The PDK used here is ASAP7 with modified .lib files: the timing, capacitance and power values were changed, while the .lef, .gds and wire RC files are unchanged. All results below are for the modified .lib, and differ from what the original PDK gives.

$ cat config.mk
export PLATFORM = asap7
export DESIGN_NAME = instr_ctrl_fsm
export DESIGN_NICKNAME = d
export VERILOG_FILES = /design/src/rtl/cr16_pkg.sv /design/src/rtl/imm_ext.sv /design/src/rtl/instr_ctrl_fsm.sv
export SDC_FILE = /design/constraint.sdc
export NUM_CORES = 1
export LEC_CHECK = 0
export ABC_AREA = 1
export BC_NLDM_LIB_FILES = /design/modified/asap7sc7p5t_AO_RVT_FF_nldm_211120.lib /design/modified/asap7sc7p5t_INVBUF_RVT_FF_nldm_220122.lib /design/modified/asap7sc7p5t_OA_RVT_FF_nldm_211120.lib /design/modified/asap7sc7p5t_SIMPLE_RVT_FF_nldm_211120.lib /design/modified/asap7sc7p5t_SEQ_RVT_FF_nldm_220123.lib
export BUFFER_PORTS_ARGS = -buffer_cell BUFx2_ASAP7_75t_R
export CAP_MARGIN = 20
export CELL_PAD_IN_SITES_DETAIL_PLACEMENT = 0
export CELL_PAD_IN_SITES_GLOBAL_PLACEMENT = 2
export CORE_ASPECT_RATIO = 1.2
export CORE_MARGIN = 1
export CORE_UTILIZATION = 40
export CORNER = BC
export CTS_CLUSTER_SIZE = 24
export DETAILED_ROUTE_END_ITERATION = 8
export HOLD_SLACK_MARGIN = 15.0
export PLACE_DENSITY = 0.95
export SYNTH_ARGS = -nofsm -noshare
export SYNTH_HDL_FRONTEND = slang
export SYNTH_SLANG_ARGS = --single-unit
$ cat constraint.sdc
# times in ps, capacitances in fF
create_clock -name clk -period 360 [get_ports clk]
set_input_delay 108 -clock clk [delete_from_list [all_inputs] [get_ports clk]]
set_output_delay 108 -clock clk [all_outputs]
set_load 2 [all_outputs]
$ cat src/rtl/cr16_pkg.sv
// Shared definitions for the CR16 baseline-ISA decode/control stage.
//   - ALU opcode constants, writeback-source encodings
//   - FSM state encoding, execution-path and immediate-mode encodings
//   - instruction op/ext field constants
//   - decode_instr(): maps op/ext fields to a control bundle
// Configuration macro: IMM_SHIFT_EN (when defined, LSHI is decoded as SLL with an immediate
// shift amount; otherwise LSHI is an unsupported encoding).
package cr16_pkg;

    // ALU opcodes
    localparam logic [3:0] AluAnd = 4'd0;
    localparam logic [3:0] AluOr  = 4'd1;
    localparam logic [3:0] AluXor = 4'd2;
    localparam logic [3:0] AluAdd = 4'd3;
    localparam logic [3:0] AluSub = 4'd4;
    localparam logic [3:0] AluNot = 4'd5;
    localparam logic [3:0] AluSll = 4'd6;
    localparam logic [3:0] AluSrl = 4'd7;

    // Writeback source select
    localparam logic [1:0] WbAlu = 2'd0;
    localparam logic [1:0] WbMem = 2'd1;
    localparam logic [1:0] WbImm = 2'd2;
    localparam logic [1:0] WbRfb = 2'd3;

    // Primary opcode field instr[15:12]
    localparam logic [3:0] OpRtype   = 4'b0000;
    localparam logic [3:0] OpAndi    = 4'b0001;
    localparam logic [3:0] OpOri     = 4'b0010;
    localparam logic [3:0] OpXori    = 4'b0011;
    localparam logic [3:0] OpSpecial = 4'b0100;
    localparam logic [3:0] OpAddi    = 4'b0101;
    localparam logic [3:0] OpShift   = 4'b1000;
    localparam logic [3:0] OpSubi    = 4'b1001;
    localparam logic [3:0] OpCmpi    = 4'b1011;
    localparam logic [3:0] OpBcond   = 4'b1100;
    localparam logic [3:0] OpMovi    = 4'b1101;
    localparam logic [3:0] OpLui     = 4'b1111;

    // Extended opcode field instr[7:4]
    localparam logic [3:0] ExtAnd  = 4'b0001;
    localparam logic [3:0] ExtOr   = 4'b0010;
    localparam logic [3:0] ExtXor  = 4'b0011;
    localparam logic [3:0] ExtAdd  = 4'b0101;
    localparam logic [3:0] ExtSub  = 4'b1001;
    localparam logic [3:0] ExtCmp  = 4'b1011;
    localparam logic [3:0] ExtMov  = 4'b1101;
    localparam logic [3:0] ExtLsh  = 4'b0100;
    localparam logic [3:0] ExtLoad = 4'b0000;
    localparam logic [3:0] ExtStor = 4'b0100;

    typedef enum logic [2:0] {
        StIdle,
        StDecode,
        StExec,
        StMem,
        StWb
    } state_e;

    typedef enum logic [1:0] {
        PathExec,
        PathMem,
        PathWb
    } path_e;

    typedef enum logic [1:0] {
        ImmZero,
        ImmSign,
        ImmUpper,
        ImmShift
    } imm_mode_e;

    typedef struct packed {
        logic       valid;
        logic [3:0] alu_op;
        logic       set_znl;
        logic       use_imm;
        imm_mode_e  imm_mode;
        logic [1:0] wb_sel;
        path_e      path;
        logic       mem_we;
    } dec_t;

    function automatic dec_t decode_instr(input logic [3:0] op, input logic [3:0] ext);
        dec_t d;
        d          = '0;
        d.imm_mode = ImmZero;
        d.path     = PathExec;
        d.wb_sel   = WbAlu;
        case (op)
            OpRtype: begin
                d.valid = 1'b1;
                case (ext)
                    ExtAnd: d.alu_op = AluAnd;
                    ExtOr:  d.alu_op = AluOr;
                    ExtXor: d.alu_op = AluXor;
                    ExtAdd: d.alu_op = AluAdd;
                    ExtSub: d.alu_op = AluSub;
                    ExtCmp: begin
                        d.alu_op  = AluSub;
                        d.set_znl = 1'b1;
                    end
                    ExtMov: begin
                        d.path   = PathWb;
                        d.wb_sel = WbRfb;
                    end
                    default: d.valid = 1'b0;
                endcase
            end
            OpAndi, OpOri, OpXori: begin
                d.valid   = 1'b1;
                d.use_imm = 1'b1;
                d.alu_op  = (op == OpAndi) ? AluAnd : (op == OpOri) ? AluOr : AluXor;
            end
            OpAddi, OpSubi, OpCmpi: begin
                d.valid    = 1'b1;
                d.use_imm  = 1'b1;
                d.imm_mode = ImmSign;
                d.alu_op   = (op == OpAddi) ? AluAdd : AluSub;
                d.set_znl  = (op == OpCmpi);
            end
            OpMovi: begin
                d.valid   = 1'b1;
                d.use_imm = 1'b1;
                d.path    = PathWb;
                d.wb_sel  = WbImm;
            end
            OpLui: begin
                d.valid    = 1'b1;
                d.use_imm  = 1'b1;
                d.imm_mode = ImmUpper;
                d.path     = PathWb;
                d.wb_sel   = WbImm;
            end
            OpShift: begin
                if (ext == ExtLsh) begin
                    // Signed Rsrc amount; the ALU shifts right on negative values.
                    d.valid  = 1'b1;
                    d.alu_op = AluSll;
                end
`ifdef IMM_SHIFT_EN
                else if (ext[3:1] == 3'b000) begin
                    d.valid    = 1'b1;
                    d.alu_op   = AluSll;
                    d.use_imm  = 1'b1;
                    d.imm_mode = ImmShift;
                end
`endif
            end
            OpSpecial: begin
                if (ext == ExtLoad) begin
                    d.valid  = 1'b1;
                    d.path   = PathMem;
                    d.wb_sel = WbMem;
                end else if (ext == ExtStor) begin
                    d.valid  = 1'b1;
                    d.path   = PathMem;
                    d.mem_we = 1'b1;
                end
            end
            default: d.valid = 1'b0; // Bcond and unlisted opcodes
        endcase
        return d;
    endfunction

endpackage

$ cat src/rtl/imm_ext.sv
// Combinational immediate extender for the decode path.
// Ports:
//   imm8     in   8      raw immediate field instr[7:0]
//   mode     in   2      ImmZero / ImmSign / ImmUpper / ImmShift
//   imm_out  out  WIDTH  extended immediate
// ImmShift: imm8[4] is the direction bit, imm8[3:0] the magnitude; result is +/-amt.
module imm_ext
    import cr16_pkg::*;
#(
    parameter int unsigned WIDTH = 16
) (
    input  logic [7:0]       imm8,
    input  imm_mode_e        mode,
    output logic [WIDTH-1:0] imm_out
);

    logic [WIDTH-1:0] amt;

    assign amt = {{(WIDTH-4){1'b0}}, imm8[3:0]};

    always_comb begin
        imm_out = '0;
        unique case (mode)
            ImmZero:  imm_out = {{(WIDTH-8){1'b0}}, imm8};
            ImmSign:  imm_out = {{(WIDTH-8){imm8[7]}}, imm8};
            ImmUpper: imm_out = {imm8, {(WIDTH-8){1'b0}}};
            ImmShift: imm_out = imm8[4] ? (~amt + 1'b1) : amt;
            default:  imm_out = '0;
        endcase
    end

endmodule

$ cat src/rtl/instr_ctrl_fsm.sv
// Multi-cycle decode/control stage upstream of the ALU and register file.
// Sequences IDLE -> DECODE -> {EXEC | MEM | WB | IDLE}, EXEC -> WB/IDLE, MEM -> WB/IDLE,
// WB -> IDLE. Decoded operand/writeback fields are registered on leaving DECODE and held
// through WB; strobes (alu_op, set_znl, rf_wr_en, mem_req, ctrl_unsup) are decoded from state.
// Ports:
//   clk, rst_n                 clock, async active-low reset
//   instr, instr_valid         instruction handshake in; instr_ready out (IDLE only)
//   alu_op, set_znl            ALU controls, valid in EXEC only
//   rd_addr_a, rd_addr_b       RF read addresses (Rdest, Rsrc)
//   use_imm, imm_out           ALU in2 select and extended immediate
//   rf_wr_en, rf_wr_addr, wb_sel   writeback controls
//   mem_req, mem_we, mem_ack   memory handshake
//   ctrl_unsup                 pulse when an unsupported encoding is retired as NOP
// Configuration macro: IMM_SHIFT_EN enables LSHI decoding (see cr16_pkg).
module instr_ctrl_fsm
    import cr16_pkg::*;
#(
    parameter int unsigned WIDTH = 16,
    parameter int unsigned RADDR = 4
) (
    input  logic             clk,
    input  logic             rst_n,
    input  logic [15:0]      instr,
    input  logic             instr_valid,
    output logic             instr_ready,
    output logic [3:0]       alu_op,
    output logic             set_znl,
    output logic [RADDR-1:0] rd_addr_a,
    output logic [RADDR-1:0] rd_addr_b,
    output logic             use_imm,
    output logic [WIDTH-1:0] imm_out,
    output logic             rf_wr_en,
    output logic [RADDR-1:0] rf_wr_addr,
    output logic [1:0]       wb_sel,
    output logic             mem_req,
    output logic             mem_we,
    input  logic             mem_ack,
    output logic             ctrl_unsup
);

    state_e           state_q, state_d;
    logic             ready_en_q;
    logic [15:0]      ir_q;
    dec_t             dec;
    logic [WIDTH-1:0] imm_val;
    logic             accept;
    logic             dec_load;

    logic [RADDR-1:0] rd_addr_a_q, rd_addr_b_q, rf_wr_addr_q;
    logic [WIDTH-1:0] imm_q;
    logic             use_imm_q;
    logic [1:0]       wb_sel_q;
    logic [3:0]       alu_op_q;
    logic             set_znl_q;
    logic             mem_we_q;

    assign dec = decode_instr(ir_q[15:12], ir_q[7:4]);

    imm_ext #(
        .WIDTH (WIDTH)
    ) u_imm_ext (
        .imm8    (ir_q[7:0]),
        .mode    (dec.imm_mode),
        .imm_out (imm_val)
    );

    // ready_en_q keeps instr_ready low while in reset and until the first edge after release.
    assign accept   = ready_en_q && (state_q == StIdle) && instr_valid;
    assign dec_load = (state_q == StDecode) && dec.valid;

    // State register
    always_ff @(posedge clk or negedge rst_n) begin
        if (!rst_n) begin
            state_q <= StIdle;
        end else begin
            state_q <= state_d;
        end
    end

    // IR and decoded-field registers
    always_ff @(posedge clk or negedge rst_n) begin
        if (!rst_n) begin
            ready_en_q   <= 1'b0;
            ir_q         <= '0;
            rd_addr_a_q  <= '0;
            rd_addr_b_q  <= '0;
            rf_wr_addr_q <= '0;
            imm_q        <= '0;
            use_imm_q    <= 1'b0;
            wb_sel_q     <= '0;
            alu_op_q     <= '0;
            set_znl_q    <= 1'b0;
            mem_we_q     <= 1'b0;
        end else begin
            ready_en_q <= 1'b1;
            if (accept) begin
                ir_q <= instr;
            end
            if (dec_load) begin
                rd_addr_a_q  <= ir_q[11:8];
                rd_addr_b_q  <= ir_q[3:0];
                rf_wr_addr_q <= ir_q[11:8];
                imm_q        <= imm_val;
                use_imm_q    <= dec.use_imm;
                wb_sel_q     <= dec.wb_sel;
                alu_op_q     <= dec.alu_op;
                set_znl_q    <= dec.set_znl;
                mem_we_q     <= dec.mem_we;
            end
        end
    end

    // Next-state logic
    always_comb begin
        state_d = state_q;
        unique case (state_q)
            StIdle: begin
                if (accept) state_d = StDecode;
            end
            StDecode: begin
                if (!dec.valid) begin
                    state_d = StIdle;
                end else begin
                    unique case (dec.path)
                        PathExec: state_d = StExec;
                        PathMem:  state_d = StMem;
                        PathWb:   state_d = StWb;
                        default:  state_d = StIdle;
                    endcase
                end
            end
            StExec: state_d = set_znl_q ? StIdle : StWb; // compares have no writeback
            StMem: begin
                if (mem_ack) state_d = mem_we_q ? StIdle : StWb;
            end
            StWb:    state_d = StIdle;
            default: state_d = StIdle;
        endcase
    end

    // Output logic
    always_comb begin
        instr_ready = ready_en_q && (state_q == StIdle);
        alu_op      = '0;
        set_znl     = 1'b0;
        rf_wr_en    = 1'b0;
        mem_req     = 1'b0;
        mem_we      = 1'b0;
        ctrl_unsup  = 1'b0;
        unique case (state_q)
            StDecode: ctrl_unsup = !dec.valid;
            StExec: begin
                alu_op  = alu_op_q;
                set_znl = set_znl_q;
            end
            StMem: begin
                mem_req = 1'b1;
                mem_we  = mem_we_q;
            end
            StWb:    rf_wr_en = 1'b1;
            default: ;
        endcase
    end

    assign rd_addr_a  = rd_addr_a_q;
    assign rd_addr_b  = rd_addr_b_q;
    assign rf_wr_addr = rf_wr_addr_q;
    assign imm_out    = imm_q;
    assign use_imm    = use_imm_q;
    assign wb_sel     = wb_sel_q;

endmodule

$ cat asap7_excerpts/config.mk
# Excerpt of asap7/config.mk
# The design's config.mk overrides what is set with ?=.
export DONT_USE_CELLS          = *x1p*_ASAP7* *xp*_ASAP7*
export DONT_USE_CELLS          += SDF* ICG*
export MIN_ROUTING_LAYER       ?= M2
export MIN_CLK_ROUTING_LAYER   ?= M4
export MAX_ROUTING_LAYER       ?= M7
$ cat asap7_excerpts/tech.lef
# Excerpt of asap7/lef/asap7_tech_1x_201209.lef
LAYER M2
  TYPE ROUTING ;
  DIRECTION HORIZONTAL ;
  WIDTH 0.018 ;
  PITCH 0.045 0.036 ;
END M2
LAYER M3
  TYPE ROUTING ;
  DIRECTION VERTICAL ;
  PITCH 0.036 ;
  WIDTH 0.018 ;
END M3
LAYER M4
  TYPE ROUTING ;
  DIRECTION HORIZONTAL ;
  PITCH 0.048 ;
  WIDTH 0.024 ;
END M4
LAYER M5
  TYPE ROUTING ;
  DIRECTION VERTICAL ;
  PITCH 0.048 ;
  WIDTH 0.024 ;
END M5
LAYER M6
  TYPE ROUTING ;
  DIRECTION HORIZONTAL ;
  PITCH 0.064 ;
  WIDTH 0.032 ;
END M6
LAYER M7
  TYPE ROUTING ;
  DIRECTION VERTICAL ;
  PITCH 0.064 ;
  WIDTH 0.032 ;
  TYPE ROUTING ;
  DIRECTION VERTICAL ;
END M7
# Excerpt of asap7/lef/asap7sc7p5t_28_R_1x_220121a.lef
SITE asap7sc7p5t
  CLASS CORE ;
  SIZE 0.054 BY 0.270 ;
END asap7sc7p5t
$ cat asap7_excerpts/setRC.tcl
# Excerpt of asap7/setRC.tcl
# Resistance in kohm and capacitance in fF, per um of wire. Final timing uses extracted values instead.
set_layer_rc -layer M2 -resistance 4.62311E-02 -capacitance 1.84542E-01
set_layer_rc -layer M3 -resistance 3.63251E-02 -capacitance 1.53955E-01
set_layer_rc -layer M4 -resistance 2.03083E-02 -capacitance 1.89434E-01
set_layer_rc -layer M5 -resistance 1.93005E-02 -capacitance 1.71593E-01
set_layer_rc -layer M6 -resistance 1.18619E-02 -capacitance 1.76146E-01
set_layer_rc -layer M7 -resistance 1.25311E-02 -capacitance 1.47030E-01
set_wire_rc -signal -resistance 3.23151E-02 -capacitance 1.73323E-01
set_wire_rc -clock -resistance 5.13971E-02 -capacitance 1.44549E-01
$ cat asap7_excerpts/modified/cells.lib
/* modified .lib (not the original values) */
/* Excerpt of the modified library that the flow read. Cells: for some kinds of gate, the type with
   the most instances after synthesis of run 1. Some cells of the worst setup path after synthesis
   of run 1 are included. Some of that path's arcs have their delay table, with only the index
   points near the path's slews and loads. The other tables are samples, cut to their first index
   points. All files have the units and conditions of the first. Other cells, attributes and tables
   are omitted. */
/* /design/modified/asap7sc7p5t_AO_RVT_FF_nldm_211120.lib (modified) */
library (asap7sc7p5t_AO_RVT_FF_nldm_211120) {
  delay_model : table_lookup;
  capacitive_load_unit (1,ff);
  leakage_power_unit : "1pW";
  time_unit : "1ps";
  voltage_unit : "1V";
  nom_voltage : 0.77;
  lu_table_template (delay_template_7x7_x1) {
    variable_1 : input_net_transition;
    variable_2 : total_output_net_capacitance;
  }
  cell (AO21x1_ASAP7_75t_R) {
    area : 0.08748;
    leakage_power () {
      value : 127.123;
    }
    pin (Y) {
      direction : output;
      function : "(A1 * A2) + (B)";
      max_capacitance : 46.08;
      timing () {
        related_pin : "A1";
        timing_sense : positive_unate;
        timing_type : combinational;
        cell_rise (delay_template_7x7_x1) {
          index_1 ("5, 10");
          index_2 ("0.72, 1.44, 2.88");
          values ( \
            "9.22912, 10.9317, 13.9813", \
            "9.88627, 11.5916, 14.6372" \
          );
        }
      }
    }
    pin (A1) {
      direction : input;
      capacitance : 0.545607;
    }
    pin (A2) {
      direction : input;
      capacitance : 0.558072;
    }
    pin (B) {
      direction : input;
      capacitance : 0.558327;
    }
  }
}
/* /design/modified/asap7sc7p5t_INVBUF_RVT_FF_nldm_220122.lib (modified) */
library (asap7sc7p5t_INVBUF_RVT_FF_nldm_211120) {
  lu_table_template (delay_template_7x7_x1) {
    variable_1 : input_net_transition;
    variable_2 : total_output_net_capacitance;
  }
  power_lut_template (power_template_7x7_x1) {
    variable_1 : input_transition_time;
    variable_2 : total_output_net_capacitance;
  }
  cell (BUFx2_ASAP7_75t_R) {
    area : 0.0729;
    leakage_power () {
      value : 193.962;
    }
    pin (Y) {
      direction : output;
      function : "A";
      max_capacitance : 92.16;
    }
    pin (A) {
      direction : input;
      capacitance : 0.536649;
    }
  }
  cell (BUFx4f_ASAP7_75t_R) {
    area : 0.11664;
    pin (Y) {
      direction : output;
      function : "A";
      max_capacitance : 184.32;
      timing () {
        related_pin : "A";
        timing_sense : positive_unate;
        timing_type : combinational;
        cell_rise (delay_template_7x7_x1) {
          index_1 ("10, 20, 40");
          index_2 ("5.76, 11.52, 23.04");
          values ( \
            "19.0818, 23.9369, 33.1594", \
            "22.2017, 27.0355, 36.2253", \
            "26.4496, 31.3906, 40.6136" \
          );
        }
      }
    }
    pin (A) {
      direction : input;
      capacitance : 1.01365;
    }
  }
  cell (INVx1_ASAP7_75t_R) {
    area : 0.04374;
    leakage_power () {
      value : 56.426;
    }
    pin (Y) {
      direction : output;
      function : "!A";
      max_capacitance : 46.08;
      internal_power () {
        related_pin : "A";
        rise_power (power_template_7x7_x1) {
          index_1 ("5, 10");
          index_2 ("0.72, 1.44, 2.88");
          values ( \
            "0.223243, 0.22992, 0.235398", \
            "0.214945, 0.218963, 0.22303" \
          );
        }
      }
    }
    pin (A) {
      direction : input;
      capacitance : 0.444415;
    }
  }
  cell (INVx3_ASAP7_75t_R) {
    area : 0.0729;
    pin (Y) {
      direction : output;
      function : "!A";
      max_capacitance : 92.16;
      timing () {
        related_pin : "A";
        timing_sense : negative_unate;
        timing_type : combinational;
        cell_rise (delay_template_7x7_x1) {
          index_1 ("5, 10, 20");
          index_2 ("1.44, 2.88, 5.76");
          values ( \
            "4.89779, 6.38571, 9.30998", \
            "6.24193, 8.18562, 11.2473", \
            "8.16172, 10.7019, 14.7181" \
          );
        }
      }
    }
    pin (A) {
      direction : input;
      capacitance : 1.27364;
    }
  }
}
/* /design/modified/asap7sc7p5t_OA_RVT_FF_nldm_211120.lib (modified) */
library (asap7sc7p5t_OA_RVT_FF_nldm_211120) {
  lu_table_template (delay_template_7x7_x1) {
    variable_1 : input_net_transition;
    variable_2 : total_output_net_capacitance;
  }
  cell (OAI22x1_ASAP7_75t_R) {
    area : 0.1458;
    leakage_power () {
      value : 195.727;
    }
    pin (Y) {
      direction : output;
      function : "(!A1 * !A2) + (!B1 * !B2)";
      max_capacitance : 46.08;
      timing () {
        related_pin : "A1";
        timing_sense : negative_unate;
        timing_type : combinational;
        cell_rise (delay_template_7x7_x1) {
          index_1 ("5, 10, 20");
          index_2 ("0.72, 1.44");
          values ( \
            "8.23031, 10.4295", \
            "9.44573, 11.6385", \
            "11.2248, 13.8167" \
          );
        }
      }
    }
    pin (A1) {
      direction : input;
      capacitance : 1.10183;
    }
    pin (A2) {
      direction : input;
      capacitance : 1.22837;
    }
    pin (B1) {
      direction : input;
      capacitance : 1.01604;
    }
    pin (B2) {
      direction : input;
      capacitance : 1.14932;
    }
  }
}
/* /design/modified/asap7sc7p5t_SIMPLE_RVT_FF_nldm_211120.lib (modified) */
library (asap7sc7p5t_SIMPLE_RVT_FF_nldm_250407) {
  lu_table_template (delay_template_7x7) {
    variable_1 : input_net_transition;
    variable_2 : total_output_net_capacitance;
  }
  power_lut_template (power_template_7x7) {
    variable_1 : input_transition_time;
    variable_2 : total_output_net_capacitance;
  }
  cell (AND2x2_ASAP7_75t_R) {
    area : 0.08748;
    pin (Y) {
      direction : output;
      function : "(A * B)";
      max_capacitance : 92.16;
      timing () {
        related_pin : "A";
        timing_sense : positive_unate;
        timing_type : combinational;
        cell_rise (delay_template_7x7) {
          index_1 ("5, 10, 20, 40");
          index_2 ("1.44, 2.88");
          values ( \
            "14.0734, 16.4832", \
            "15.0128, 17.4203", \
            "16.6892, 19.1095", \
            "19.1004, 21.5684" \
          );
        }
      }
    }
    pin (A) {
      direction : input;
      capacitance : 0.446766;
    }
    pin (B) {
      direction : input;
      capacitance : 0.455839;
    }
  }
  cell (AND3x1_ASAP7_75t_R) {
    area : 0.08748;
    cell_leakage_power : 123.806;
    leakage_power () {
      value : 123.806;
    }
    pin (Y) {
      direction : output;
      function : "(A * B * C)";
      max_capacitance : 46.08;
    }
    pin (A) {
      direction : input;
      capacitance : 0.516124;
    }
    pin (B) {
      direction : input;
      capacitance : 0.483833;
    }
    pin (C) {
      direction : input;
      capacitance : 0.509879;
    }
  }
  cell (NAND2x1_ASAP7_75t_R) {
    area : 0.08748;
    cell_leakage_power : 119.757;
    leakage_power () {
      value : 119.757;
    }
    pin (Y) {
      direction : output;
      function : "(!A) + (!B)";
      max_capacitance : 46.08;
    }
    pin (A) {
      direction : input;
      capacitance : 0.971082;
    }
    pin (B) {
      direction : input;
      capacitance : 0.972495;
    }
  }
  cell (NAND2x2_ASAP7_75t_R) {
    area : 0.1458;
    pin (Y) {
      direction : output;
      function : "(!A) + (!B)";
      max_capacitance : 92.16;
      timing () {
        related_pin : "A";
        timing_sense : negative_unate;
        timing_type : combinational;
        cell_rise (delay_template_7x7) {
          index_1 ("20, 40, 80");
          index_2 ("1.44, 2.88");
          values ( \
            "15.2815, 18.3186", \
            "20.4718, 24.3777", \
            "28.1014, 33.1872" \
          );
        }
      }
    }
    pin (A) {
      direction : input;
      capacitance : 1.88918;
    }
    pin (B) {
      direction : input;
      capacitance : 1.99958;
    }
  }
  cell (NOR2x1_ASAP7_75t_R) {
    area : 0.08748;
    cell_leakage_power : 112.847;
    leakage_power () {
      value : 112.847;
    }
    pin (Y) {
      direction : output;
      function : "(!A * !B)";
      max_capacitance : 46.08;
      internal_power () {
        related_pin : "B";
        rise_power (power_template_7x7) {
          index_1 ("5, 10, 20");
          index_2 ("0.72, 1.44");
          values ( \
            "0.617744, 0.63202", \
            "0.601871, 0.61371", \
            "0.599066, 0.605073" \
          );
        }
      }
    }
    pin (A) {
      direction : input;
      capacitance : 0.729925;
    }
    pin (B) {
      direction : input;
      capacitance : 0.739807;
    }
  }
  cell (NOR2x2_ASAP7_75t_R) {
    area : 0.1458;
    pin (Y) {
      direction : output;
      function : "(!A * !B)";
      max_capacitance : 92.16;
      timing () {
        related_pin : "A";
        timing_sense : negative_unate;
        timing_type : combinational;
        cell_fall (delay_template_7x7) {
          index_1 ("5, 10, 20, 40");
          index_2 ("1.44, 2.88, 5.76, 11.52");
          values ( \
            "5.68476, 7.16033, 9.99957, 15.5645", \
            "6.92626, 8.41689, 11.2726, 16.8544", \
            "8.78679, 10.6764, 13.8481, 19.4713", \
            "11.2975, 13.783, 17.8983, 24.5923" \
          );
        }
      }
    }
    pin (A) {
      direction : input;
      capacitance : 1.41257;
    }
    pin (B) {
      direction : input;
      capacitance : 1.49181;
    }
  }
  cell (NOR3x2_ASAP7_75t_R) {
    area : 0.2916;
    pin (Y) {
      direction : output;
      function : "(!A * !B * !C)";
      max_capacitance : 92.16;
      timing () {
        related_pin : "B";
        timing_sense : negative_unate;
        timing_type : combinational;
        cell_rise (delay_template_7x7) {
          index_1 ("10, 20");
          index_2 ("1.44, 2.88, 5.76, 11.52");
          values ( \
            "7.92329, 9.57079, 12.7399, 18.9674", \
            "9.23369, 11.1859, 14.6693, 20.9412" \
          );
        }
      }
    }
    pin (A) {
      direction : input;
      capacitance : 1.94331;
    }
    pin (B) {
      direction : input;
      capacitance : 1.89974;
    }
    pin (C) {
      direction : input;
      capacitance : 1.76336;
    }
  }
  cell (TIEHIx1_ASAP7_75t_R) {
    area : 0.04374;
    cell_leakage_power : 1.53943;
    leakage_power () {
      value : 1.53943;
    }
    pin (H) {
      direction : output;
      function : "1";
    }
  }
}
/* /design/modified/asap7sc7p5t_SEQ_RVT_FF_nldm_220123.lib (modified) */
library (asap7sc7p5t_SEQ_RVT_FF_nldm_220123) {
  lu_table_template (delay_template_7x7) {
    variable_1 : input_net_transition;
    variable_2 : total_output_net_capacitance;
  }
  power_lut_template (passive_power_template_7x1) {
    variable_1 : input_transition_time;
  }
  cell (DFFASRHQNx1_ASAP7_75t_R) {
    area : 0.37908;
    leakage_power () {
      value : 406.129;
    }
    pin (QN) {
      direction : output;
      function : "IQN";
      max_capacitance : 46.08;
      timing () {
        related_pin : "CLK";
        timing_sense : non_unate;
        timing_type : rising_edge;
        cell_fall (delay_template_7x7) {
          index_1 ("5, 10");
          index_2 ("5.76, 11.52, 23.04");
          values ( \
            "65.4123, 83.4338, 115.604", \
            "67.1929, 85.2137, 117.356" \
          );
        }
      }
    }
    pin (CLK) {
      direction : input;
      capacitance : 0.467931;
      internal_power () {
        when : "(!D * !RESETN * !SETN * !QN)";
        rise_power (passive_power_template_7x1) {
          index_1 ("5, 10");
          values ( \
            "0.444885, 0.438448" \
          );
        }
      }
    }
    pin (D) {
      direction : input;
      capacitance : 0.579789;
    }
    pin (RESETN) {
      direction : input;
      capacitance : 0.746705;
    }
    pin (SETN) {
      direction : input;
      capacitance : 1.08295;
    }
    ff (IQN,IQNN) {
      clear : "!SETN";
      clocked_on : "CLK";
      next_state : "!D";
      preset : "!RESETN";
    }
  }
}
(results with the modified .lib)
Word level (Yosys, flattened, before mapping)
Cells that the tools add are included.
{ "word_totals": {"mem_bits_rw": 0, "rom_bits": 0, "ff_bits": 53, "elab_cells": 94, "out_inout_bits": 41, "input_bits": 20, "mem_count": 0, "latch_bits": 0} }
{ "classes": {"reduce_logical": 16, "shifts": 0, "add_sub_neg": 1, "n_mul": 0, "n_bitwise": 1, "n_div": 0, "muxes": 36, "eq_ne": 29, "magnitude_cmp": 0} }
{ "op_table": {"columns": ["operator", "count"], "rows": [
  ["$pmux 16 s4", 1],
  ["$eq 4x4->1 const B", 8],
  ["$pmux 3 s4", 2],
  ["$mux 3", 6],
  ["$add 16x1->16 const B", 1],
  ["$eq 4x2->1 const B", 4],
  ["$eq 4x3->1 const B", 4],
  ["$mux 16", 1],
  ["$not 4->16", 1],
  ["$pmux 4 s4", 1],
  ["$mux 1", 14],
  ["$pmux 4 s3", 1],
  ["$pmux 3 s3", 1],
  ["$eq 4x1->1 const B", 2],
  ["$logic_not 4->1", 2],
  ["$mux 4", 2],
  ["$reduce_or 8->1", 1],
  ["$reduce_or 7->1", 1],
  ["$eq 2x2->1 const B", 3],
  ["$eq 3x2->1 const B", 2],
  ["$mux 2", 3],
  ["$reduce_or 3->1", 2],
  ["$mux 5", 1],
  ["$eq 2x1->1 const B", 2],
  ["other kinds (12)", 17]
]} }

Longest topological paths before layout
Gate-level depths: netlist of run 1.
{ "depth": {"ltp_word": 8, "mapped_depth": 11, "ltp_nobuf": 9} }

Hierarchy
From an unflattened synthesis of run 1, not the netlist that was laid out.
{ "unflattened": {"hier_cells": 389, "hier_area_um2": 49.951} }
{ "by_module_without_submodules": {"columns": ["module", "seq_area_each_um2", "cells_per_inst", "area_per_inst_um2", "n_inst"], "rows": [
  ["instr_ctrl_fsm", 19.712, 328, 44.163, 1],
  ["imm_ext", 0.000, 61, 5.788, 1]
]} }

Least setup slack after synthesis of run 1
Ideal clock, no wire load.
{ "synth_timing": {"path_type": "register to output", "startpoint": "reg ir_q[15]", "endpoint": "out ctrl_unsup", "arrival_time_ps": 174.5, "path_stages_with_launch": 8, "setup_slack_ps": 77.5, "n_path_buf": 1, "path_cell_list": "DFFASRHQNx1 > NAND2x2 > NOR2x2 > INVx3 > NOR2x2 > NOR3x2 > BUFx4f > AND2x2"} }
{ "synth_between": {"elab_chain_cells": 5} }
{ "synth_rtl": {"columns": ["item", "line_no", "rtl"], "rows": [
  ["start, declared", "instr_ctrl_fsm.sv:43", "logic [15:0] ir_q;"],
  ["start signal, assigned", "instr_ctrl_fsm.sv:97", "ir_q <= instr;"],
  ["$eq 4x1->1 (tied with other cells)", "cr16_pkg.sv:90", "case (op)"],
  ["$reduce_or 8->1 (no line)", null, null],
  ["$pmux 1 s4 (*)", "cr16_pkg.sv:90", null],
  ["$logic_not 1->1 (*)", "instr_ctrl_fsm.sv:151", "StDecode: ctrl_unsup = !dec.valid;"],
  ["$mux 1 (*)", "instr_ctrl_fsm.sv:150", "unique case (state_q)"],
  ["end, declared", "instr_ctrl_fsm.sv:38", "output logic ctrl_unsup"]
]} }
Mark *: on every way between the ends. The rest lies on a longest branch, timed or not.

Final worst setup path of run 1
Same ends and word-level chain as after synthesis.

Cells and area after synthesis of run 1, for the excerpt's cell types
{ "synth_cells_by_type": {"columns": ["lib_cell", "count", "area_um2"], "rows": [
  ["NOR2x1", 110, 9.623],
  ["INVx1", 60, 2.624],
  ["DFFASRHQNx1", 52, 19.712],
  ["AO21x1", 20, 1.750],
  ["INVx3", 15, 1.094],
  ["BUFx2", 12, 0.875],
  ["AND3x1", 8, 0.700],
  ["OAI22x1", 7, 1.021],
  ["AND2x2", 6, 0.525],
  ["NOR2x2", 4, 0.583],
  ["NAND2x1", 4, 0.350],
  ["NOR3x2", 1, 0.292],
  ["NAND2x2", 1, 0.146],
  ["BUFx4f", 1, 0.117],
  ["TIEHIx1", 1, 0.044],
  ["types not in the excerpt (11)", 59, 7.742],
  ["all cells", 361, 47.195]
]} }

Worst setup path after synthesis of run 1, arc by arc
Ideal clock, no wire load.
{ "synth_launch": {"path_type": "register to output", "launch_clk_at_ps": 0.0} }
{ "synth_path_arcs": {"columns": ["lib_cell", "arc", "edge_in_out", "input_transition_ps", "fanout", "load_cap_fF", "arc_delay_ps", "t_out_ps"], "rows": [
  ["DFFASRHQNx1", "CLK to QN", "rise to fall", 0.0, 6, 5.97, 64.3, 64.3],
  ["NAND2x2", "A to Y", "fall to rise", 48.1, 2, 2.11, 23.9, 88.2],
  ["NOR2x2", "A to Y", "rise to fall", 25.5, 6, 6.20, 15.4, 103.6],
  ["INVx3", "A to Y", "fall to rise", 18.9, 1, 1.37, 7.8, 111.5],
  ["NOR2x2", "A to Y", "rise to fall", 9.0, 3, 3.76, 9.0, 120.5],
  ["NOR3x2", "B to Y", "fall to rise", 11.5, 5, 4.86, 12.0, 132.5],
  ["BUFx4f", "A to Y", "rise to rise", 18.1, 10, 9.10, 24.4, 156.9],
  ["AND2x2", "A to Y", "rise to rise", 19.9, 1, 2.00, 17.6, 174.5]
]} }
{ "synth_path_end": {"arrival_time_ps": 174.5, "required_time_ps": 252.0, "setup_slack_ps": 77.5} }

(results with the modified .lib)
==> results.py, run 1 <==
metrics = {
    "detailed_routing": {
        "vias": 3081,
        "viasPerCell": 5.522,
        "wire_per_inst_um": 1.477,
        "routed_wirelength_um": 824,
        "firstDrtPassIters": 4,
        "drt_iter0_markers": 47,
        "ant_nets": 0,
        "drc": 0,
    },
    "worst_hold_path": {
        "hold_class": "flop to flop",
        "min_path_cells": 1,
    },
    "finish": {
        "area_growth_pct": 19.40,
        "num-nets-final": 491,
        "instances_no_fill": 558,
        "fillCellCount": 646,
        "antenna_cells": 0,
        "fin_area_um2": 56.35,
        "final_core_util_pct": 49.12,
        "drive_gt1_share_pct": 23.94,
    },
    "synth": {
        "ys_seq_elements": 52,
        "yosysSeqAreaShare_pct": 41.77,
        "synth_top_area_share_pct": 41.77,
        "synthTopCellsByArea": "DFFASRHQNx1, NOR2x1, INVx1, NOR3x1, AOI21x1",
        "yosysMostFrequentCell": "NOR2x1",
        "synth.avg_cell_area_um2": 0.1307,
        "synth_area_um2": 47.20,
        "synthTopCellsByCount": "NOR2x1, INVx1, DFFASRHQNx1, AO21x1, AOI21x1",
        "synth_flop_cell": "DFFASRHQNx1",
        "synthDistinctLibCells": 26,
        "yosysWarnings": 1,
        "postSynthCellCount": 361,
        "synth_top_area_cell": "DFFASRHQNx1",
        "async_reset_ff_share_pct": 100.0,
    },
    "timing": {
        "fin_crit_sh_pct": 97.08,
        "maxSlewViolCount": 0,
        "tightestPinTransition_ps": 192.1,
        "min_period_ps": 349.5,
        "fmax_mhz": 2861,
        "clock_skew_ps": 4.864,
        "grt_setup_unrepaired": "false",
        "tns_ps": 0,
        "slew_headroom_pct": 39.97,
        "setup_viol": 0,
        "timing.hold.ws_ps": 41.62,
        "finalHoldViolCount": 0,
    },
    "critical_path": {
        "cp_data_arrival_time_ps": 241,
        "r2r_cells": 10,
        "required_ps": 252,
        "reg2reg_from": "ir_q[15]$_DFFE_PN0P_",
        "crit_start": "ir_q[15]$_DFFE_PN0P_",
        "crit_fanout": 14,
        "setup.worst_path.end": "ctrl_unsup",
        "rrSetupSlack_ps": 126,
        "r2r-end": "imm_out[7]$_DFFE_PN0P_",
        "path_class": "flop to output port",
        "critPathLaunchType": "flop",
        "end_kind": "output port",
    },
    "place": {
        "placed_cells": 542,
        "port_buffers": 59,
        "dp_hpwl_um": 631,
        "placed_cell_area_um2": 54.94,
        "gp_congestion": 0.5173,
    },
    "grt": {
        "overflow": 0,
        "grt_pass1_vias": 2829,
        "grt_pass1_wl_um": 1345,
        "grt_max_degree": 53,
        "track_usage_pct": 6.324,
    },
    "floorplan": {
        "die_w_um": 11.92,
        "core_um2": 114.7,
        "start_util_pct": 41.14,
        "dieArea_um2": 165.6,
        "io_pins": 61,
        "rows": 43,
        "die_h_um": 13.90,
    },
    "cts": {
        "cts_setup_buffers": 0,
        "cts_resized": 0,
        "cts_buffer_depth": 2,
        "clock_latency_ps": 53,
        "path_clk_slew_ps": 26,
        "clkSinkCount": 52,
        "cts_tree": "built",
        "root_buffer": "BUFx4",
        "h-tree-depth": 2,
        "cts_hold_buf": 0,
        "cts_buffers": 5,
    },
    "pwr": {
        "leakage_nw": 52.38,
        "power_density_nw_per_um2": 26270,
        "peakVddDrop_v": 0.007494,
    },
    "outcome": {
        "run_status": "finished clean",
    },
    "flow_run": {
        "drv_cap": 0,
    },
}
[cells in the final DEF, fill, tap and decap left out]
cell / instances
DFFASRHQNx1: 52
AND2x2: 6
BUFx12f: 1
BUFx12: 1
TIELOx1: 1
OAI21x1: 1
AO31x2: 1
AO21x1: 20
NOR2x1: 110
AOI21x1: 19
INVx3: 16
INVx2: 7
TIEHIx1: 53
INVx1: 61
NOR2x2: 4
INVx4: 1
AOI211x1: 1
NAND2x1: 4
AOI221x1: 2
BUFx2: 59
NOR3x2: 1
BUFx3: 10
BUFx4: 5
AOI22x1: 3
NAND2x2: 1
NOR3x1: 16
OAI22x1: 7
AO32x1: 1
AND3x1: 8
[report_power, final]
part	total [mW]	switching, mW	internal (mW)
clock	0.110	0.0649	0.0446
sequential	0.561	0.0753	0.485
combinational	0.810	0.438	0.372
total	1.48	0.578	0.902
[stage by stage]
step                power, mW  worst slack [ps]
floorplan               1.237             77.46
global placement        1.334             69.01
detailed placement      1.358             66.94
CTS                     1.464             6.894
global route            1.546             1.614
finish                  1.480             10.51
[worst min-delay path by stage]
stage / endpoint / start
3_3_place_gp: rf_wr_addr[0]$_DFFE_PN0P_ / ir_q[8]$_DFFE_PN0P_
5_1_grt: rf_wr_addr[3]$_DFFE_PN0P_ / ir_q[11]$_DFFE_PN0P_
3_5_place_dp: rf_wr_addr[3]$_DFFE_PN0P_ / ir_q[11]$_DFFE_PN0P_
4_1_cts: rf_wr_addr[3]$_DFFE_PN0P_ / ir_q[11]$_DFFE_PN0P_
2_1_floorplan: rf_wr_addr[0]$_DFFE_PN0P_ / ir_q[8]$_DFFE_PN0P_
6_report: rf_wr_addr[3]$_DFFE_PN0P_ / ir_q[11]$_DFFE_PN0P_
[flip-flops by register name, summed over array words and instances (netlist names)]
signal,flops
alu_op_q,3
imm_out,16
ir_q,16
mem_we_q,1
rd_addr_b,4
ready_en_q,1
rf_wr_addr,4
set_znl_q,1
state_q,3
use_imm,1
wb_sel,2
[critical path, stage by stage (launching register included)]
cell	delay [ps]
DFFASRHQNx1	72
NAND2x2	26
NOR2x2	17
INVx3	8
NOR2x2	9
NOR3x2	22
AND2x2	18
BUFx2	17
[cells by family after synthesis]
logic type	Yosys count	share of synthesized area, %
AND/OR/NAND/NOR	150	31.33
buffers and inverters	102	13.01
AO/OA/AOI/OAI	55	13.72
flip-flops	52	41.77
other	2	0.1854
[cell type report]
type / instances / area [um2] / share of cell area [%]
clock buffers: 5 / 0.5103 / 0.9056
clock inverters: 3 / 0.2041 / 0.3622
inverters: 82 / 4.126 / 7.322
multi-input cells: 205 / 21.26 / 37.72
flip-flops and latches: 52 / 19.71 / 34.98
well taps: 86 / 2.508 / 4.450
tie cells: 54 / 2.362 / 4.191
repair buffers: 71 / 5.672 / 10.06
[per-layer routing]
layer / routed length, um / up-vias / part of all wire (%) / global-route usage [%]
M1: - / 1241 / - / -
M7: 0 / - / 0 / 0
M6: 0 / 0 / 0 / 0
M2: 317 / 1667 / 38 / 14.02
M4: 66 / 35 / 8.0 / 2.577
M5: 33 / 0 / 4.0 / 2.201
M3: 407 / 138 / 49 / 12.32
(Power assumes the default switching activity.)
==> run 2, diff against run 1 <==
Settings changed: ABC_AREA 1 to not set.
(results with the modified .lib)
==> results.py, run 2 <==
metrics = {
    "outcome": {
        "run_status": "finished clean",
    },
    "critical_path": {
        "cp_data_arrival_time_ps": 240,
        "r2r_cells": 5,
        "required_ps": 252,
        "end_kind": "output port",
        "crit_fanout": 17,
        "path_class": "flop to output port",
        "critPathLaunchType": "flop",
    },
    "place": {
        "gp_congestion": 0.5340,
        "place_ws_ps": 73.78,
        "dp_hpwl_um": 570.2,
        "port_buffers": 59,
        "placed_cell_area_um2": 48.51,
        "placed_cells": 470,
    },
    "detailed_routing": {
        "wire_per_inst_um": 1.590,
        "drc": 0,
        "routed_wirelength_um": 760,
        "firstDrtPassIters": 4,
        "viasPerCell": 6.029,
        "ant_nets": 0,
        "vias": 2882,
        "drt_iter0_markers": 77,
    },
    "synth": {
        "async_reset_ff_share_pct": 100.0,
        "synth-simple-area-share_pct": 17.27,
        "synthDistinctLibCells": 35,
        "yosysMostFrequentCell": "DFFASRHQNx1",
        "synth.avg_cell_area_um2": 0.1387,
        "synth_top_area_share_pct": 47.08,
        "postSynthCellCount": 302,
        "synth_top_area_cell": "DFFASRHQNx1",
        "synth_flop_cell": "DFFASRHQNx1",
        "yosys.area_share.xor_xnor_pct": 0.7660,
        "synth-adder-area-share_pct": 0,
        "synthTopCellsByArea": "DFFASRHQNx1, INVx1, OR3x1, OA21x2, NOR2x1",
        "yosysSeqAreaShare_pct": 47.08,
        "synthTopCellsByCount": "DFFASRHQNx1, INVx1, OR3x1, NOR2x1",
        "synth_area_um2": 41.87,
        "synth_comb_area_leader": "compound AO/OA/AOI/OAI gates",
        "yosysWarnings": 1,
        "ys_seq_elements": 52,
        "synth_compound_area_share_pct": 23.61,
    },
    "cts": {
        "cts_setup_buffers": 0,
        "cts_buffers": 5,
        "path_clk_slew_ps": 26,
        "cts_resized": 0,
        "cts_hold_buf": 0,
        "clkSinkCount": 52,
        "h-tree-depth": 2,
        "cts_buffer_depth": 2,
        "root_buffer": "BUFx4",
        "cts_tree": "built",
        "clock_latency_ps": 53,
    },
    "timing": {
        "tightestPinTransition_ps": 190.0,
        "slew_headroom_pct": 40.64,
        "fmax_mhz": 2872,
        "tns_ps": 0,
        "fin_crit_sh_pct": 96.71,
        "finalHoldViolCount": 0,
        "setup_viol": 0,
        "grt_setup_unrepaired": "false",
        "worst_slack_ps": 11.86,
        "clock_skew_ps": 4.092,
        "min_period_ps": 348.1,
        "maxSlewViolCount": 0,
    },
    "floorplan": {
        "die_h_um": 13.21,
        "core_um2": 102.8,
        "die_w_um": 11.34,
        "dieArea_um2": 149.8,
        "start_util_pct": 40.73,
        "io_pins": 61,
        "rows": 41,
    },
    "grt": {
        "grt_pass1_vias": 2695,
        "track_usage_pct": 6.463,
        "grt_max_degree": 53,
        "overflow": 0,
        "grt_pass1_wl_um": 1246,
    },
    "finish": {
        "mostFrequentLayoutCells": "BUFx2, TIEHIx1, DFFASRHQNx1",
        "fillCellCount": 618,
        "fin_area_um2": 49.73,
        "layout_commonest_cell": "BUFx2",
        "antenna_cells": 0,
        "num-nets-final": 415,
        "instances_no_fill": 478,
        "area_growth_pct": 18.77,
        "seqCellArea_um2": 19.71,
        "multi_input_area_um2": 17.44,
        "drive_gt1_share_pct": 33.08,
    },
    "pwr": {
        "peakVddDrop_v": 0.004922,
        "power_density_nw_per_um2": 26850,
        "leakage_nw": 47.48,
        "power_mw": 1.335,
    },
    "worst_hold_path": {
        "min_path_cells": 1,
        "hold_class": "flop to flop",
    },
    "flow_run": {
        "drv_cap": 0,
    },
}
[run 2: cell types whose count changed after synthesis, sizes merged, moves of 16 or more]
cell,change
INV,-30
OR3,+25
OA211,+16
NOR2,-90
OA21,+20
NOR3,-17
[run 2: final timing paths]
kind / end / from / slack (ps)
worst min-delay path: rf_wr_addr[0]$_DFFE_PN0P_ / rf_wr_addr[0]$_DFFE_PN0P_ / 41
max in group asynchronous: use_imm$_DFFE_PN0P_ / rst_n / 236
worst max register to register: rd_addr_b[2]$_DFFE_PN0P_ / ir_q[14]$_DFFE_PN0P_ / 65
min in group asynchronous: mem_we_q$_DFFE_PN0P_ / rst_n / 83
worst max-delay path: ctrl_unsup / ir_q[14]$_DFFE_PN0P_ / 12
worst min register to register: rf_wr_addr[0]$_DFFE_PN0P_ / rf_wr_addr[0]$_DFFE_PN0P_ / 41
[run 2: worst max-delay path, cell delays in order (launching register included)]
cell and delay [ps]:
DFFASRHQNx1 88, INVx2 24, AND2x2 23, OAI21x1 10
AND4x1 21, BUFx2 19
[run 2: where the power goes]
part	total, mW	internal (mW)	switching [mW]
clock network	0.146	0.0755	0.0701
logic	0.612	0.335	0.277
registers	0.578	0.483	0.0952
total	1.34	0.893	0.442
[run 2: per-layer routing]
metal	global-route usage [%]	wire [um]	vias up
M1	-	-	1127
M2	14.46	272	1546
M3	12.40	377	170
M4	2.455	75	39
M5	2.643	33	0
M6	0	0	0
M7	0	0	-
[run 2: through the flow]
step	hold slack (ps)	utilization, %
finish	41.05	48.37
global route	42.93	48.37
CTS	41.28	48.37
detailed placement	40.37	47.18
global placement	40.64	47.18
floorplan	38.72	-
[run 2: cell families after synthesis]
family,count (synthesis)
compound gates,91
buf+inv,77
xor+xnor,2
simple gates,78
other cells,2
flops,52
[run 2: final cells by class]
cell class / count / share of cell area (%)
inverters: 52 / 4.632
repair buffers: 59 / 8.648
well taps: 82 / 4.808
clock buffers: 6 / 1.671
clock inverters: 2 / 0.7916
multi-input cells: 171 / 35.06
tie cells: 54 / 4.749
flip-flops and latches: 52 / 39.64
